[config.mk]
export PLATFORM = ihp-sg13g2
export DESIGN_NAME = matrix_col_cal
export DESIGN_NICKNAME = d
export VERILOG_FILES = /design/src/rtl/matrix_col_cal.sv
export SDC_FILE = /design/constraint.sdc
export NUM_CORES = 2
export LEC_CHECK = 0
export BUFFER_PORTS_ARGS = -buffer_cell sg13g2_buf_2
export CORE_MARGIN = 24
export CORE_UTILIZATION = 51
export DETAILED_ROUTE_END_ITERATION = 10
export GPL_ROUTABILITY_DRIVEN = 0
export HOLD_SLACK_MARGIN = 0.12
export PLACE_DENSITY_LB_ADDON = 0.3
export SLEW_MARGIN = 15
export SYNTH_ARGS = -nofsm -noshare
export SYNTH_HDL_FRONTEND = slang
export SYNTH_SLANG_ARGS = --single-unit
export TNS_END_PERCENT = 5
[constraint.sdc]
create_clock -name clk -period 2 [get_ports clk]
set_input_delay 0.1 -clock clk [delete_from_list [all_inputs] [get_ports clk]]
set_output_delay 0.1 -clock clk [all_outputs]
set_load 0.1 [all_outputs]
[src/rtl/matrix_col_cal.sv]
// Column-pass 16-point Walsh-Hadamard transform (natural order), four registered
// butterfly stages with a valid/ready pipeline and per-block last-beat framing.
module matrix_col_cal #(
   parameter int unsigned DATA_WIDTH = 8,
   parameter int unsigned BLK_COLS   = 16
) (
   input  logic                         clk,
   input  logic                         rst,
   input  logic                         tmp_col_vld,
   output logic                         tmp_col_rdy,
   input  logic [16*(DATA_WIDTH+4)-1:0] tmp_col_data,
   output logic                         dst_col_vld,
   input  logic                         dst_col_rdy,
   output logic [16*(DATA_WIDTH+8)-1:0] dst_col_data,
   output logic                         dst_col_last
);

   localparam int unsigned IW = DATA_WIDTH + 4;
   localparam int unsigned OW = DATA_WIDTH + 8;
   localparam int unsigned CW = (BLK_COLS > 1) ? $clog2(BLK_COLS) : 1;

   logic [4:1]       r_v;
   logic             w_rdy1, w_rdy2, w_rdy3, w_rdy4;
   logic [4:1]       w_ld;
   logic [CW-1:0]    r_cnt;
   // Stage buses carried at output width, sign-extended, so every stage reads one format
   logic [16*OW-1:0] w_link [5];

   assign w_rdy4      = !r_v[4] || dst_col_rdy;
   assign w_rdy3      = !r_v[3] || w_rdy4;
   assign w_rdy2      = !r_v[2] || w_rdy3;
   assign w_rdy1      = !r_v[1] || w_rdy2;
   assign w_ld        = {w_rdy4, w_rdy3, w_rdy2, w_rdy1};
   assign tmp_col_rdy = w_rdy1;

   always_ff @(posedge clk) begin
      if (rst) begin
         r_v <= '0;
      end else begin
         if (w_ld[1]) r_v[1] <= tmp_col_vld;
         if (w_ld[2]) r_v[2] <= r_v[1];
         if (w_ld[3]) r_v[3] <= r_v[2];
         if (w_ld[4]) r_v[4] <= r_v[3];
      end
   end

   for (genvar k = 0; k < 16; k++) begin : g_in
      assign w_link[0][k*OW +: OW] = OW'($signed(tmp_col_data[k*IW +: IW]));
   end

   for (genvar s = 1; s <= 4; s++) begin : g_stage
      localparam int unsigned WO = IW + s;
      localparam int unsigned H  = 1 << (s - 1);

      logic signed [WO-1:0] w_a [16];
      logic signed [WO-1:0] w_f [16];
      logic signed [WO-1:0] r_d [16];

      for (genvar k = 0; k < 16; k++) begin : g_elem
         assign w_a[k] = WO'($signed(w_link[s-1][k*OW +: OW]));
         assign w_link[s][k*OW +: OW] = OW'(r_d[k]);
         if ((k & H) == 0) begin : g_sum
            assign w_f[k] = w_a[k] + w_a[k+H];
         end else begin : g_dif
            assign w_f[k] = w_a[k-H] - w_a[k];
         end
      end

      always_ff @(posedge clk) begin
         if (rst) begin
            r_d <= '{default: '0};
         end else if (w_ld[s]) begin
            r_d <= w_f;
         end
      end
   end

   assign dst_col_vld  = r_v[4];
   assign dst_col_data = w_link[4];
   assign dst_col_last = r_v[4] && (r_cnt == CW'(BLK_COLS - 1));

   always_ff @(posedge clk) begin
      if (rst) begin
         r_cnt <= '0;
      end else if (dst_col_vld && dst_col_rdy) begin
         if (r_cnt == CW'(BLK_COLS - 1)) r_cnt <= '0;
         else                            r_cnt <= r_cnt + 1'b1;
      end
   end

endmodule

==> summary.txt <==
Critical path
  – Crit path cell chain: buf_2 > buf_8 > a21oi_2 > a221oi_1 > o21ai_1 > a221oi_1 > nor4_2 > nor4_2 > o21ai_1 > nand4_1 > nand3_1 > buf_4 > buf_4 > nor2_1 > o21ai_1 > xor2_1 > o21ai_1
  – CP Class: flop to flop
  – WP data required: roughly 2.3 ns
  – Worst-path fanout max: 4
  – Nature of the critical path endpoint: flop
  – Critical path's slowest cell: nor4_2
  – R2R Setup Slk: -0.32 ns
  – CP dominant cell by count: o21ai_1
  – Type of origin of the critical path: flop
  – Worst path max stage delay: 0.26 ns
  – Crit path arrival time: 2.56 ns

Clocking
  – Clock Tree Buf Depth: 3
  – Worst-Skew Late Latency: 0.38 ns
  – Clk sinks: 887
  – CTS tree: built
  – Worst-path clk slew: approximately 0.03 ns
  – Clock buffer count from CTS: 128
  – Clk root buf: buf_16
  – H-tree Lvls: 4

Placed design
  – Pre-CTS WS: -0.367 ns
  – Buffers on Ports: 454
  – DP HPWL: 273000 um
  – Placed Cells: 11600

Global routing
  – Total gr overflow: 0
  – Global route hottest layer: Metal2
  – Total GRT Usage: 0.134
  – Global-route wire length before repair: 485000 um
  – Grt Metal2 use: 0.297
  – Vias in the first global route: 69600
  – Initial antenna violation count: 0
  – Grt Metal3 use: 0.237
  – Largest net degree at the start of global routing: 17
  – Metal4 usage: 0.00760

Synth
  – Yosys cell types: 38
  – Ys Warns: 1
  – Part of the Yosys area used for sequential elements: 0.336
  – Synthesized area per cell: 12.7 um2
  – #FFs+latches synth: 887
  – Syn Inst Count: 10200
  – Post-synthesis cell area: 0.129 mm2

Power
  – Sw Share: 0.387
  – Logic gate share of total power: 0.446
  – Pleak: 6970 nW
  – Sw Pwr: about 0.034 W
  – P_int: 0.0546 W
  – IR drop worst, VDD: 23.6 mV
  – Clock network power share: 0.166
  – Sequential power share: 0.388
  – Power Dens Cells: 583 mW/mm2

Floorplan
  – Num ports: about 460
  – Chip height: 552 um
  – Initial core utilization: 0.515
  – Well-Tap Cells: 0
  – DIE WIDTH: 552 um
  – Core area: approximately 0.25 mm2
  – Row cnt: 132
  – Full die area: ~0.30 mm2

Layout
  – Share of cells above drive strength 1: 0.0985
  – Final nets: 12300
  – Final non-filler cell total: ~12000
  – Area grow syn2layout: 18.2%
  – Antenna diodes: 0
  – Fill cell count: 13700

Detailed routing
  – Starting DRT DRC Count: 4938
  – Drt drc: 0
  – Via count: 71500
  – Post-DR wirelength/cell: 27.2 um
  – Antenna Nets Post-Route: 0
  – Vias per cell: 5.92
  – Total wire length: ~330000 um
  – Pre-antenna DRT Iters: 7

Outcome
  – Status: finished, violations left
  – Failing checks: fanout limit, setup timing

Timing
  – Post-route minimum period: approximately 2.3 ns
  – Max-slew violations: 0
  – FMAX: 0.432 GHz
  – Final WS setup: -0.316 ns
  – Final Setup Violations: 247
  – Final Hold Vio Count: 0
  – Slew of the pin with the lowest slew margin: 0.437 ns
  – Worst rel slew slack: 0.826
  – Max-fanout violation count: 1
  – Final hold slack: 0.214 ns
  – Unrepaired setup endpoints after global routing: true
  – Final period util: 1.16
  – Final setup TNS: -28.62 ns
  – Clk_skew: 0.0169 ns

Hold path
  – HP Class: input port to flop

Flow run
  – Max-cap viol count: 0
==> what timing repair did <==
item | 4_1_cts | 5_1_grt
endpoints found under the setup margin | 268 | 410
pin swaps | 216 | 205
setup buffers | 48 | 28
gates resized for setup | 138 | 199
hold buffers | 273 | 0
endpoints found under the hold margin | 203 | 0
==> cell usage in the layout (no fill, tap or decap), types with 39 or more instances in the layout <==
cell           instances
a21oi_1              818
a22oi_1               52
nor2b_1              166
or3_1                 53
tiehi                887
dlygate4sd3_1        269
nor4_2                40
or2_1                109
a21oi_2               91
nand2_1             1181
nor2_2                52
nand4_1               39
xor2_1               471
and2_1               137
buf_1               1368
buf_8                 42
nor4_1                48
buf_2                659
nor2_1              1272
a21o_1               172
dfrbpq_1             868
o21ai_1              695
a221oi_1             223
nor3_1               478
nand3_1              181
nor3_2                62
inv_1                415
nand3b_1              44
nand2b_1             286
buf_16               132
xnor2_1              578
==> power by group through the flow <==
stage	Clock [W]	Combinational [W]	Sequential, W
after detailed placement	0	0.0377	0.0346
final	0.0147	0.0398	0.0346
after global routing	0.0154	0.0430	0.0350
after floorplan	0	0.0233	0.0371
after CTS	0.0147	0.0389	0.0345
after global placement	0	0.0370	0.0345
==> routing by layer <==
layer	up-vias	routed length (um)
Metal1	36500	-
Metal2	32500	150000
Metal3	2459	159000
Metal4	56	19000
Metal5	-	689
==> metrics by stage <==
stage               total power [W]  utilization  area [um2]
CTS                          0.0881        0.604      152000
floorplan                    0.0604            -      136000
detailed placement           0.0724        0.559      140000
finish                       0.0891        0.609      153000
global route                 0.0934        0.609      153000
global placement             0.0715        0.559      140000
==> cells in the mapped netlist <==
library cell	instances	area, um2
buf_16	3	136
a21oi_1	888	8060
nor2b_2	4	50.8
and3_1	40	508
nand2b_1	292	2650
nand4_1	39	425
buf_4	48	697
nor2b_1	176	1600
buf_1	1200	8710
or2_1	109	989
a21o_1	176	2240
o21ai_1	695	6310
or3_1	53	673
a221oi_1	223	3240
tiehi	1	7.26
and4_1	10	145
nand3b_1	44	559
nor3_2	18	294
mux2_1	16	290
xor2_1	471	6840
nor2_1	1320	9580
nand2_1	1214	8810
inv_1	414	2250
a21oi_2	21	305
buf_2	220	2000
nand3_1	181	1640
nor4_1	73	795
and2_1	137	1240
nor3_1	522	4740
a22oi_1	52	564
nand2_2	3	32.7
nor2_2	4	43.5
buf_8	19	448
dfrbpq_1	887	43500
inv_2	1	7.26
or4_1	19	276
nor4_2	15	327
xnor2_1	578	8390
==> kinds of logic (layout without fill, tap and decap cells) <==
logic type | Yosys count | in the layout | synth area share
XOR/XNOR | 1049 | 1049 | 0.118
AO/OA/AOI/OAI | 2055 | 2055 | 0.160
flip-flops | 887 | 887 | 0.336
multiplexers | 16 | 16 | 0.00225
buffers and inverters | 1905 | 2919 | 0.110
other | 1 | 887 | 0.0000561
AND/OR/NAND/NOR | 4273 | 4273 | 0.274
==> worst max-delay path: cells and delay by family, from the launching register on <==
family	cells	cell delay, ns
simple gates	5	0.59
xor+xnor	1	0.14
compound gates	7	0.83
flops	1	0.23
buf+inv	4	0.40
==> final cells by class <==
| type | count | area (um2) | area share |
|---|---|---|---|
| multi-input cells | 7393 | 72900 | 0.477 |
| flip-flops and latches | 887 | 43500 | 0.284 |
| repair buffers | 2374 | 21900 | 0.143 |
| tie cells | 887 | 6440 | 0.0421 |
| clock buffers | 129 | 5850 | 0.0383 |
| inverters | 415 | 2260 | 0.0148 |
| clock inverters | 1 | 5.44 | 0.0000356 |
==> sequential cells by signal, summed over array words and instances (netlist names) <==
signal / count
dst_col_data: 241
g_stage.r_d: 638
r_cnt: 4
r_v: 4
==> path summary, 6_finish.rpt <==
check                                                       from                          endpoint  cells past startpoint
worst max-delay path            g_stage[3].r_d[105]$_SDFFE_PP0P_     dst_col_data[61]$_SDFFE_PP0P_                     17
worst min-delay path                            tmp_col_data[17]  g_stage[1].r_d[188]$_SDFFE_PP0P_                      6
worst max register to register  g_stage[3].r_d[105]$_SDFFE_PP0P_     dst_col_data[61]$_SDFFE_PP0P_                     17
worst min register to register    dst_col_data[253]$_SDFFE_PP0P_    dst_col_data[253]$_SDFFE_PP0P_                      2
Note: power is estimated with default switching activity, not from simulation.
